**config.mk**
```make
export PLATFORM = asap7
export DESIGN_NAME = fitness_eval_ctrl
export DESIGN_NICKNAME = d
export VERILOG_FILES = /design/src/rtl/ga_pkg.sv /design/src/rtl/min_tracker.sv /design/src/rtl/fitness_eval_ctrl.sv
export SDC_FILE = /design/constraint.sdc
export NUM_CORES = 1
export LEC_CHECK = 0
export BUFFER_PORTS_ARGS = -buffer_cell BUFx2_ASAP7_75t_R
export CORE_AREA = 1 1 13.6 13.8
export CORNER = TC
export CTS_BUF_LIST = BUFx8_ASAP7_75t_R
export DETAILED_ROUTE_END_ITERATION = 8
export DIE_AREA = 0 0 14.6 14.8
export PLACE_DENSITY_LB_ADDON = 0.2
export RECOVER_POWER = 25
export SLEW_MARGIN = 25
export SYNTH_ARGS = -nofsm -noshare
export SYNTH_HDL_FRONTEND = slang
export SYNTH_HIERARCHICAL = 1
export SYNTH_MINIMUM_KEEP_SIZE = 0
export SYNTH_SLANG_ARGS = --single-unit
```
**constraint.sdc**
```tcl
# times in ps, capacitances in fF
create_clock -name clk_i -period 510 [get_ports clk_i]
set_clock_uncertainty 5 [all_clocks]
set_input_delay 76.5 -clock clk_i [delete_from_list [all_inputs] [get_ports clk_i]]
set_output_delay 76.5 -clock clk_i [all_outputs]
set_load 0.5 [all_outputs]
```
**src/rtl/ga_pkg.sv**
```systemverilog
// ga_pkg: shared widths, counter constants and sequencer state encoding for the fitness evaluator.
package ga_pkg;
    localparam int NUM_PARTICLE_TYPE = 3;
    localparam int DATA_WIDTH = 4;
    localparam int LATTICE_LENGTH = 11;
    localparam int PARTICLE_LENGTH = 2;
    localparam int SELF_FIT_LENGTH = 10;
    localparam int POP_SIZE = 50;
    localparam int ADDR_W = $clog2(POP_SIZE);
    localparam int CNT_W = ADDR_W + 1;
    localparam int IND_W = LATTICE_LENGTH * PARTICLE_LENGTH;
    localparam int SE_W = NUM_PARTICLE_TYPE * DATA_WIDTH;
    localparam int IM_W = NUM_PARTICLE_TYPE * NUM_PARTICLE_TYPE * DATA_WIDTH;
    localparam logic [CNT_W-1:0] POP_CNT = CNT_W'(POP_SIZE);
    localparam logic [CNT_W-1:0] LAST_CNT = CNT_W'(POP_SIZE - 1);

    typedef enum logic [2:0] {IDLE, CFG, ISSUE, DRAIN, DONE} state_t;
endpackage

```
**src/rtl/min_tracker.sv**
```systemverilog
// min_tracker: running minimum energy and its index, committed to the visible result once per pass.
module min_tracker
    import ga_pkg::*;
(
    input  logic                       clk,
    input  logic                       rst,
    input  logic                       clear,
    input  logic                       update,
    input  logic                       commit,
    input  logic [SELF_FIT_LENGTH-1:0] energy,
    input  logic [ADDR_W-1:0]          idx,
    output logic [SELF_FIT_LENGTH-1:0] best_energy,
    output logic [ADDR_W-1:0]          best_idx
);
    logic [SELF_FIT_LENGTH-1:0] run_energy;
    logic [ADDR_W-1:0]          run_idx;

    // strict less-than keeps the earliest index on ties
    always_ff @(posedge clk) begin
        if (rst) begin
            run_energy  <= '1;
            run_idx     <= '0;
            best_energy <= '1;
            best_idx    <= '0;
        end else begin
            if (clear) begin
                run_energy <= '1;
                run_idx    <= '0;
            end else if (update && energy < run_energy) begin
                run_energy <= energy;
                run_idx    <= idx;
            end
            if (commit) begin
                best_energy <= run_energy;
                best_idx    <= run_idx;
            end
        end
    end
endmodule

```
**src/rtl/fitness_eval_ctrl.sv**
```systemverilog
// fitness_eval_ctrl: streams one population bank through the fitness evaluator, stores energies and tracks the best.
module fitness_eval_ctrl
    import ga_pkg::*;
(
    input  logic                       clk_i,
    input  logic                       rst_i,
    input  logic                       start_i,
    input  logic                       pop_sel_i,
    input  logic [SE_W-1:0]            self_energy_vec_i,
    input  logic [IM_W-1:0]            interact_matrix_i,
    output logic                       pop_rd_en_o,
    output logic [ADDR_W-1:0]          pop_rd_addr_o,
    input  logic [IND_W-1:0]           pop_rd_data_i,
    output logic                       ev_set_data_o,
    output logic [SE_W-1:0]            ev_self_energy_o,
    output logic [IM_W-1:0]            ev_interact_o,
    output logic                       ev_in_valid_o,
    output logic [IND_W-1:0]           ev_ind_vec_o,
    output logic                       ev_ind_idx_o,
    input  logic                       ev_out_valid_i,
    input  logic [SELF_FIT_LENGTH-1:0] ev_energy_i,
    input  logic                       ev_wb_idx_i,
    output logic                       fit_wr_en_o,
    output logic [ADDR_W:0]            fit_wr_addr_o,
    output logic [SELF_FIT_LENGTH-1:0] fit_wr_data_o,
    output logic                       busy_o,
    output logic                       done_o,
    output logic [SELF_FIT_LENGTH-1:0] best_energy_o,
    output logic [ADDR_W-1:0]          best_idx_o,
    output logic                       err_o
);
    state_t           state, state_nx;
    logic             bank;
    logic [SE_W-1:0]  se_q;
    logic [IM_W-1:0]  im_q;
    logic [CNT_W-1:0] iss_cnt, wb_cnt;
    logic             in_valid_q, err_q;
    logic             accept, result_ok, bad_result;

    assign accept = state == IDLE && start_i;
    // results only count while a pass is collecting and not yet full
    assign result_ok = ev_out_valid_i && (state == ISSUE || state == DRAIN) && wb_cnt < POP_CNT;
    assign bad_result = ev_out_valid_i &&
        (ev_wb_idx_i != bank || state == IDLE || state == CFG || wb_cnt == POP_CNT);

    always_ff @(posedge clk_i) begin
        if (rst_i)
            state <= IDLE;
        else
            state <= state_nx;
    end

    always_comb begin
        state_nx = state == IDLE  ? (start_i ? CFG : IDLE) :
                   state == CFG   ? ISSUE :
                   state == ISSUE ? (iss_cnt == LAST_CNT ? DRAIN : ISSUE) :
                   state == DRAIN ? (wb_cnt == POP_CNT ? DONE : DRAIN) : IDLE;
    end

    always_comb begin
        pop_rd_en_o      = state == ISSUE;
        pop_rd_addr_o    = iss_cnt[ADDR_W-1:0];
        ev_set_data_o    = state == CFG;
        ev_self_energy_o = se_q;
        ev_interact_o    = im_q;
        ev_in_valid_o    = in_valid_q;
        ev_ind_vec_o     = in_valid_q ? pop_rd_data_i : '0;
        ev_ind_idx_o     = bank;
        fit_wr_en_o      = result_ok;
        fit_wr_addr_o    = result_ok ? {ev_wb_idx_i, wb_cnt[ADDR_W-1:0]} : '0;
        fit_wr_data_o    = result_ok ? ev_energy_i : '0;
        busy_o           = state != IDLE;
        done_o           = state == DONE;
        err_o            = err_q;
    end

    always_ff @(posedge clk_i) begin
        if (rst_i) begin
            bank       <= 1'b0;
            se_q       <= '0;
            im_q       <= '0;
            iss_cnt    <= '0;
            wb_cnt     <= '0;
            in_valid_q <= 1'b0;
            err_q      <= 1'b0;
        end else begin
            if (accept) begin
                bank <= pop_sel_i;
                se_q <= self_energy_vec_i;
                im_q <= interact_matrix_i;
            end
            // RAM data lands one cycle after the read strobe
            in_valid_q <= state == ISSUE;
            iss_cnt    <= state == CFG ? '0 : state == ISSUE ? iss_cnt + 1'b1 : iss_cnt;
            wb_cnt     <= state == CFG ? '0 : result_ok ? wb_cnt + 1'b1 : wb_cnt;
            err_q      <= (accept ? 1'b0 : err_q) | bad_result;
        end
    end

    min_tracker u_min (
        .clk         (clk_i),
        .rst         (rst_i),
        .clear       (state == CFG),
        .update      (result_ok),
        .commit      (state == DONE),
        .energy      (ev_energy_i),
        .idx         (wb_cnt[ADDR_W-1:0]),
        .best_energy (best_energy_o),
        .best_idx    (best_idx_o)
    );
endmodule

```
Word level (Yosys, flattened, before mapping)

Cells that the tools add are included.

Bits in registers: 100
Output and inout bits: 117

Add/subtract/negate cells: 2
$lt $le $gt $ge: 2
Equality and inequality tests: 7
Multiplexer cells: 11
Bitwise logic cells: 1
Reductions and logical operators: 12

Operators by type and width:

| cell                  | number |
|---|---|
| $mux W22              | 1 |
| $mux W3               | 5 |
| $add A7 B1 Y7 const B | 2 |
| $eq A7 B6 Y1 const B  | 2 |
| $lt A10 B10 Y1        | 1 |
| $mux W10              | 1 |
| $lt A7 B6 Y1 const B  | 1 |
| $mux W7               | 1 |
| $eq A3 B2 Y1 const B  | 2 |
| $logic_and A1 B1 Y1   | 5 |
| $logic_or A1 B1 Y1    | 4 |
| $eq A3 B1 Y1 const B  | 1 |
| $eq A3 B3 Y1 const B  | 1 |
| $logic_not A3 Y1      | 1 |
| $mux W1               | 3 |
| $reduce_bool A3 Y1    | 1 |
| $reduce_or A2 Y1      | 1 |
| $ne A1 B1 Y1          | 1 |
| $or A1 B1 Y1          | 1 |

Logic depth before layout (Yosys ltp)

Gate-level depths: netlist (run 1).

Depth after elaboration: 6
Depth in mapped cells: 12

By module

The synthesis (run 1) kept the hierarchy.

By module, submodules not included:

| module            | instances | cells each | area each (sq um) | seq. area each (sq um) |
|---|---|---|---|---|
| fitness_eval_ctrl | 1         | 377        | 45.810            | 19.829 |
| min_tracker       | 1         | 184        | 23.532            | 9.331 |

Worst setup path before layout (run 1)

OpenSTA, ideal clock, no wires.

Path type: reg-to-reg
Start point: reg state[1]
End point: reg u_min.run_energy[0]
Library setup time: 6.4 ps
Arrival: 361.6 ps
Required time: 498.6 ps
Slack: 137.0 ps
Stages on the path, launching flop included: 13
Path buffers: 3
Clock period less this slack: 373.0 ps
Cells stage by stage: DFFHQNx1 > INVx2 > AND4x2 > OAI21x1 > INVx2 > BUFx6f > BUFx4f > INVx1 > AO21x1 > AOI211x1 > BUFx3 > AND4x1 > AOI21x1

Word-level cells in the longest chain between the ends: 5
Elaborated cells between the ends (all ways): 8
Those cells by class: eq/ne (3); reduce/logical (5)

Ends and longest elaborated chain:

| element                               | RTL line                | source |
|---|---|---|
| from (decl)                           | fitness_eval_ctrl.sv:32 | `state_t state, state_nx;` |
| from (signal assigned)                | fitness_eval_ctrl.sv:50 | `state <= state_nx;` |
| $eq A3 B2 Y1                          | fitness_eval_ctrl.sv:42 | `assign result_ok = ev_out_valid_i && (state == ISSUE \|\| state == DRAIN) && wb_cnt < POP_CNT;` |
| $logic_or A1 B1 Y1 (*)                | fitness_eval_ctrl.sv:42 |  |
| $logic_and A1 B1 Y1 (*) (2 in series) | fitness_eval_ctrl.sv:42 |  |
| named net fit_wr_en_o                 | fitness_eval_ctrl.sv:23 | `output logic fit_wr_en_o,` |
| $logic_and A1 B1 Y1 (*)               | min_tracker.sv:29       | `end else if (update && energy < run_energy) begin` |
| to (signal assigned)                  | min_tracker.sv:30       | `run_energy <= energy;` |
| to (decl)                             | min_tracker.sv:15       | `logic [SELF_FIT_LENGTH-1:0] run_energy;` |

Mark *: on every way through the listed nets, which the timed path passes. The rest lies on a longest branch.
A chain may end at the register's enable or synchronous reset.

Final worst setup path (run 1)

Start point: reg state[1]
End point: out fit_wr_data_o[0]

Word-level cells in the longest chain between the ends: 5
Elaborated cells between the ends (all ways): 6
Those cells by class: eq/ne (2); mux (1); reduce/logical (3)

Ends and longest elaborated chain:

| element                               | RTL line                | source |
|---|---|---|
| $eq A3 B2 Y1                          | fitness_eval_ctrl.sv:42 |  |
| $logic_or A1 B1 Y1 (*)                | fitness_eval_ctrl.sv:42 |  |
| $logic_and A1 B1 Y1 (*) (2 in series) | fitness_eval_ctrl.sv:42 |  |
| $mux W10 (*)                          | fitness_eval_ctrl.sv:71 | `fit_wr_data_o = result_ok ? ev_energy_i : '0;` |
| to (decl)                             | fitness_eval_ctrl.sv:25 | `output logic [SELF_FIT_LENGTH-1:0] fit_wr_data_o,` |

Mark *: on every way between the ends. The rest lies on a longest branch, timed or not.

==> results of run 1 <==
## stage by stage
stage | instance area, um^2 | setup slack, ps | power [W] | hold WS (ps) | utilization, %
after detailed placement | 83.92 | 130.2 | 0.0003624 | 52.99 | 52.79
after CTS | 86.17 | 120.9 | 0.0005113 | 41.97 | 54.20
final | 86.17 | 120.9 | 0.0005082 | 43.94 | 54.20
after global routing | 86.17 | 109.2 | 0.0005223 | 41.63 | 54.20
after global placement | 83.92 | 135.9 | 0.0003614 | 52.85 | 52.79
after floorplan | 69.34 | 137.0 | 0.0003313 | 49.78 | -
## cells in the final DEF (no fill, tap or decap), drive strengths merged, types with 4 or more instances in the layout
| cell | Yosys | layout |
|---|---|---|
| BUF | 40 | 217 |
| INV | 106 | 111 |
| DFFHQN | 100 | 100 |
| AO21 | 70 | 70 |
| AND2 | 66 | 66 |
| OA211 | 65 | 65 |
| NAND2 | 24 | 24 |
| AND4 | 14 | 14 |
| AND3 | 12 | 12 |
| AOI21 | 10 | 10 |
| NOR2 | 9 | 9 |
| OR3 | 7 | 7 |
| XOR2 | 7 | 7 |
| OR2 | 5 | 5 |
| OAI21 | 4 | 4 |
## sequential cells by signal (all words and copies together) (netlist names)
register           count
err_o                  1
ev_in_valid_o          1
ev_ind_idx_o           1
ev_interact_o         36
ev_self_energy_o      12
iss_cnt                7
state                  3
u_min/best_energy     10
u_min/best_idx         6
u_min/run_energy      10
u_min/run_idx          6
wb_cnt                 7
## metal layers
| layer | vias up | GRT usage, % | wire length (um) |
|---|---|---|---|
| M2 | 2732 | 20.38 | 620 |
| M1 | 2189 | - | - |
| M6 | 0 | 0 | 0 |
| M7 | - | 0 | 0 |
| M3 | 358 | 15.26 | 664 |
| M5 | 0 | 4.560 | 127 |
| M4 | 135 | 2.676 | 162 |
## worst paths after layout
check,start,to,slack (ps),depth (start not counted)
worst min-delay path,rst_i,state[0],44,2
worst max-delay path,state[1],fit_wr_data_o[0],121,6
worst max register to register,state[1],u_min/run_idx[5],133,10
worst min register to register,wb_cnt[6],wb_cnt[6],54,1
## area by class of cell
class                   count  area, um^2
multi-input cells         315       32.24
fillers                   828       72.81
inverters                 106       4.709
well taps                  94       2.741
flip-flops and latches    100       29.16
clock inverters             5      0.3208
clock buffers              11       1.925
repair buffers            206       15.08
## worst max-delay path: stages (launching register included)
cell	delay (ps)
DFFHQNx1	76
INVx2	19
AND4x2	38
OAI21x1	20
INVx2	40
AND2x2	34
BUFx2	18
## power by group through the flow
stage | Sequential (W) | Clock (W) | Combinational, W
floorplan | 0.000264 | 0 | 0.0000673
global placement | 0.000265 | 0 | 0.0000968
detailed placement | 0.000265 | 0 | 0.0000977
CTS | 0.000256 | 0.000157 | 0.0000982
global route | 0.000257 | 0.000162 | 0.000103
finish | 0.000256 | 0.000154 | 0.0000977
## cells in the mapped netlist (all sizes together)
cell type  count
AND2          66
AND3          12
AND4          14
AND5           3
AO21          70
AO211          1
AO22           3
AO31           2
AOI21         10
AOI211         1
BUF           40
DFFHQN       100
INV          106
MAJ            1
NAND2         24
NAND3          1
NOR2           9
OA21           2
OA211         65
OAI21          4
OR2            5
OR3            7
OR4            3
OR5            2
XNOR2          3
XOR2           7
## cells by family after synthesis
| logic type | share of synthesized area [%] |
|---|---|
| xor+xnor | 2.376 |
| compound gates | 24.24 |
| flops | 42.05 |
| buf+inv | 11.46 |
| fa+ha+maj | 0.1892 |
| simple gates | 19.68 |
==> results.toml, run 1 <==
[run_status]
status = "finished clean"

[worst_hold_path]
hold_path.class = "in -> reg"

[floorplanning]
coreArea_um2 = 159.0
pin_count = 203
die_x_um = 14.60
dieArea_um2 = 216.1
initial_core_util_pct = 43.62
fp.dieH_um = 14.80
num_rows = 47

[clock_tree]
cts_root_buffer = "BUFx8"
clk_pin_slew_worst_paths_ps = 18
numCtsBuffers = 9
cts_setup_buffers = 0
cts_max_path_buffers = 2
ctsResizeCount = 0
cts_num_sinks = 100
cts_tree = "built"
cts_hold_buf = 0
clock_latency_ps = 55
cts_max_level = 3

[route]
viasPerCell = 6.468
dr_total_vias = 5414
first_iter_violations = 222
drcViolationCount = 0
avgRoutedWirePerCell_um = 1.879
antenna_left = 0
first_pass_iters = 4
wl_um = 1573

[job]
max_cap_viol_count = 0

[logic_synthesis]
yosysUniqueCellTypes = 38
synth_nets = 647
synthCells = 561
avgSynthCellArea_um2 = 0.1236
synth_top_area_share_pct = 42.05
synth_area_leaders = "DFFHQNx1 42%, OA211x2 11%, AO21x1 8.8%"
yosysSeqAreaShare_pct = 42.05
synth_area_um2 = 69.34
synth_top_area_cell = "DFFHQNx1"
ys_ff_latch = 100
ys_warn_count = 33

[place]
hpwl_um = 1183
gp_congestion = 0.5369
port_buffers = 202
dpl.cell_count = 821

[sta]
rsz0062_at_grt = "no"
tns_ps = 0
relSlewSlack_pct = 47.10
final.period_utilization_pct = 76.29
maxSlewViolCount = 0
setup_viol = 0
tightest_slew_ps = 169.3
finalHoldViolCount = 0
max_freq_mhz = 2570
finalCriticalPeriod_ps = 389.1

[setup_path]
worstSetupEndpointType = "primary output"
cp-start-kind = "register"
required_ps = 429
critPathArrivalTime_ps = 308
path_class = "reg -> out"
critical_path.max_fanout = 23

[power_and_ir_drop]
leakagePower_nw = 82.71
peakVddDrop_mv = 1.675
p_clk_share_pct = 30.3
swShare_pct = 25.12
p_int_w = 0.0003804
p_seq_share_pct = 50.4
power_switching_w = 0.0001277
combPwrFrac_pct = 19.2
powerDensity_nw_per_um2 = 5898

[grt]
grt_overflow = 0
grt_max_degree = 52
track_usage_pct = 8.689
grt_pass1_vias = 5189
grt_pass1_wl_um = 2429

[finish]
stdcell_count = 837
num_antenna_cells = 0
drive_above_1_share_pct = 51.01
area_delta_synth_final_pct = 24.26
layout.nets = 824
Power figures use the tool's default switching activity.
==> inputs of run 2 (changes only) <==
- clock period: 510 -> 320 ps (I/O delays scaled with it)
==> run 2 against run 1 <==
Cell count increased by 2.6%. Clock power increased by 68%. Cell area increased by 5.1%. Critical path type unchanged.
==> results.toml, run 2 (synthesized netlist as in run 1, its figures left out) <==
[setup_path]
reg2reg_depth = 9
r2r_slack_ps = 13
critPathArrivalTime_ps = 267
max_stage_delay_ps = 58
required_ps = 267
timing.rr.end = "u_min/run_idx[5]"
path_class = "reg -> out"
worstSetupEndpointType = "primary output"
cp-start-kind = "register"
cpMostUsedCell = "INVx2"
r2r_start = "state[1]"
path_cells = "INVx2 -> AND4x2 -> OAI21x1 -> INVx2 -> BUFx6f -> AND2x2 -> BUFx2"
critical_path.max_fanout = 6
cp_slowest_cell = "DFFHQNx1"

[route]
wl_um = 1655
dr.max_layer_used = "M5"
antenna_left = 0
viasPerCell = 6.484
first_iter_violations = 162
drcViolationCount = 0
dr_total_vias = 5570
route.m4.wl_um = 181
first_pass_iters = 4
drt-m2-wl_um = 642
m3WireLength_um = 698
avgRoutedWirePerCell_um = 1.927

[clock_tree]
numCtsBuffers = 9
clock_latency_ps = 55
clk_pin_slew_worst_paths_ps = 19
cts_num_sinks = 100
cts_tree = "built"
cts_max_level = 3
cts_root_buffer = "BUFx8"
cts_max_path_buffers = 2

[floorplanning]
fp.dieH_um = 14.80
pin_count = 203
coreArea_um2 = 159.0
num_rows = 47
dieArea_um2 = 216.1
die_x_um = 14.60
initial_core_util_pct = 43.62

[finish]
fillers = 855
layout_common_cells = "188 x BUFx2, 103 x INVx1, 100 x DFFHQNx1"
multi_input_area_um2 = 33.01
area_delta_synth_final_pct = 30.55
ff_latch_area_um2 = 29.16
stdcell_count = 859
drive_above_1_share_pct = 52.68
design_area_um2 = 90.53
num_antenna_cells = 0
layout.cells.most_common = "BUFx2"
largest_reg_flops = 36
layout.nets = 846

[power_and_ir_drop]
combPwrFrac_pct = 20.2
power_switching_w = 0.0002104
p_seq_share_pct = 48.7
swShare_pct = 25.17
leakagePower_nw = 93.17
p_int_w = 0.0006252
peakVddDrop_mv = 4.441
p_clk_share_pct = 31.0
powerDensity_nw_per_um2 = 9232

[run_status]
status = "finished clean"

[sta]
maxSlewViolCount = 0
tightest_slew_ps = 149.5
fin_worst_hold_slack_ps = 13.65
max_freq_mhz = 3130
finalCriticalPeriod_ps = 319.5
rsz0062_at_grt = "yes"
final.period_utilization_pct = 99.85
relSlewSlack_pct = 53.29
setup_viol = 0
finalHoldViolCount = 0

[grt]
grt_pass1_vias = 5342
grt_overflow = 0
grt_max_degree = 52
track_usage_pct = 8.980
grt_pass1_wl_um = 2543

[place]
dpl.cell_count = 833
port_buffers = 202
place_area_um2 = 85.12
hpwl_um = 1208
gp_congestion = 0.5541

[worst_hold_path]
whs_path_depth = 2
hp-start = "rst_i"
min_to = "state[0]"
hold_path.class = "in -> reg"

[job]
max_cap_viol_count = 0
run 2: final cells by class:
class                           count  share of cell area (%)
Clock buffer                       12                   2.319
Clock inverter                      4                  0.3060
Timing Repair Buffer              228                   20.44
Inverter                          106                   5.234
Multi-Input combinational cell    315                   36.46
Tap cell                           94                   3.028
Sequential cell                   100                   32.21
run 2: layer usage:
metal,up-vias,global-route usage (%)
M1,2235,-
M7,-,0
M3,377,16.12
M2,2820,20.71
M5,0,4.560
M6,0,0
M4,138,2.842
run 2: worst max-delay path, delay by kind of cell (launching register included):
kind                   cells  cell delay [ps]
and+or+nand+nor            2               57
DFF                        1               58
AOI/OAI and AO/OA          1               18
buffers and inverters      4               76
run 2: what timing repair did:
item                       4_1_cts  5_1_grt
cloned                           2        1
pin swaps                        2        1
setup buffers                    4        3
hold buffers                     0        0
gates resized for setup         38       15
setup endpoints to repair       18       34
run 2: per-stage QoR:
stage                      power, W  worst slack, ps  util (%)  TNS (ps)
after floorplan           0.0005287           -47.51         -    -653.4
final                     0.0008357           0.4906     56.94         0
after CTS                 0.0008357           -4.386     56.34    -53.16
after detailed placement  0.0005811            6.863     53.54         0
after global routing      0.0008581           -10.62     56.94    -147.5
after global placement    0.0005798            11.74     53.54         0
run 2: worst max-delay path by stage:
stage	start	to	slack, ps
global route	state[1]	fit_wr_addr_o[4]	-11
global placement	state[1]	u_min/run_idx[0]	12
detailed placement	state[1]	u_min/run_idx[0]	7
CTS	state[1]	fit_wr_addr_o[5]	-4
finish	state[1]	fit_wr_data_o[8]	0.5
floorplan	state[1]	u_min/run_energy[0]	-48
run 2: power groups by stage:
stage,Clock [W],Combinational [W],Sequential (W)
finish,0.000259,0.000169,0.000407
CTS,0.000262,0.000166,0.000408
global placement,0,0.000159,0.000421
floorplan,0,0.000108,0.000421
detailed placement,0,0.000160,0.000421
global route,0.000272,0.000178,0.000408
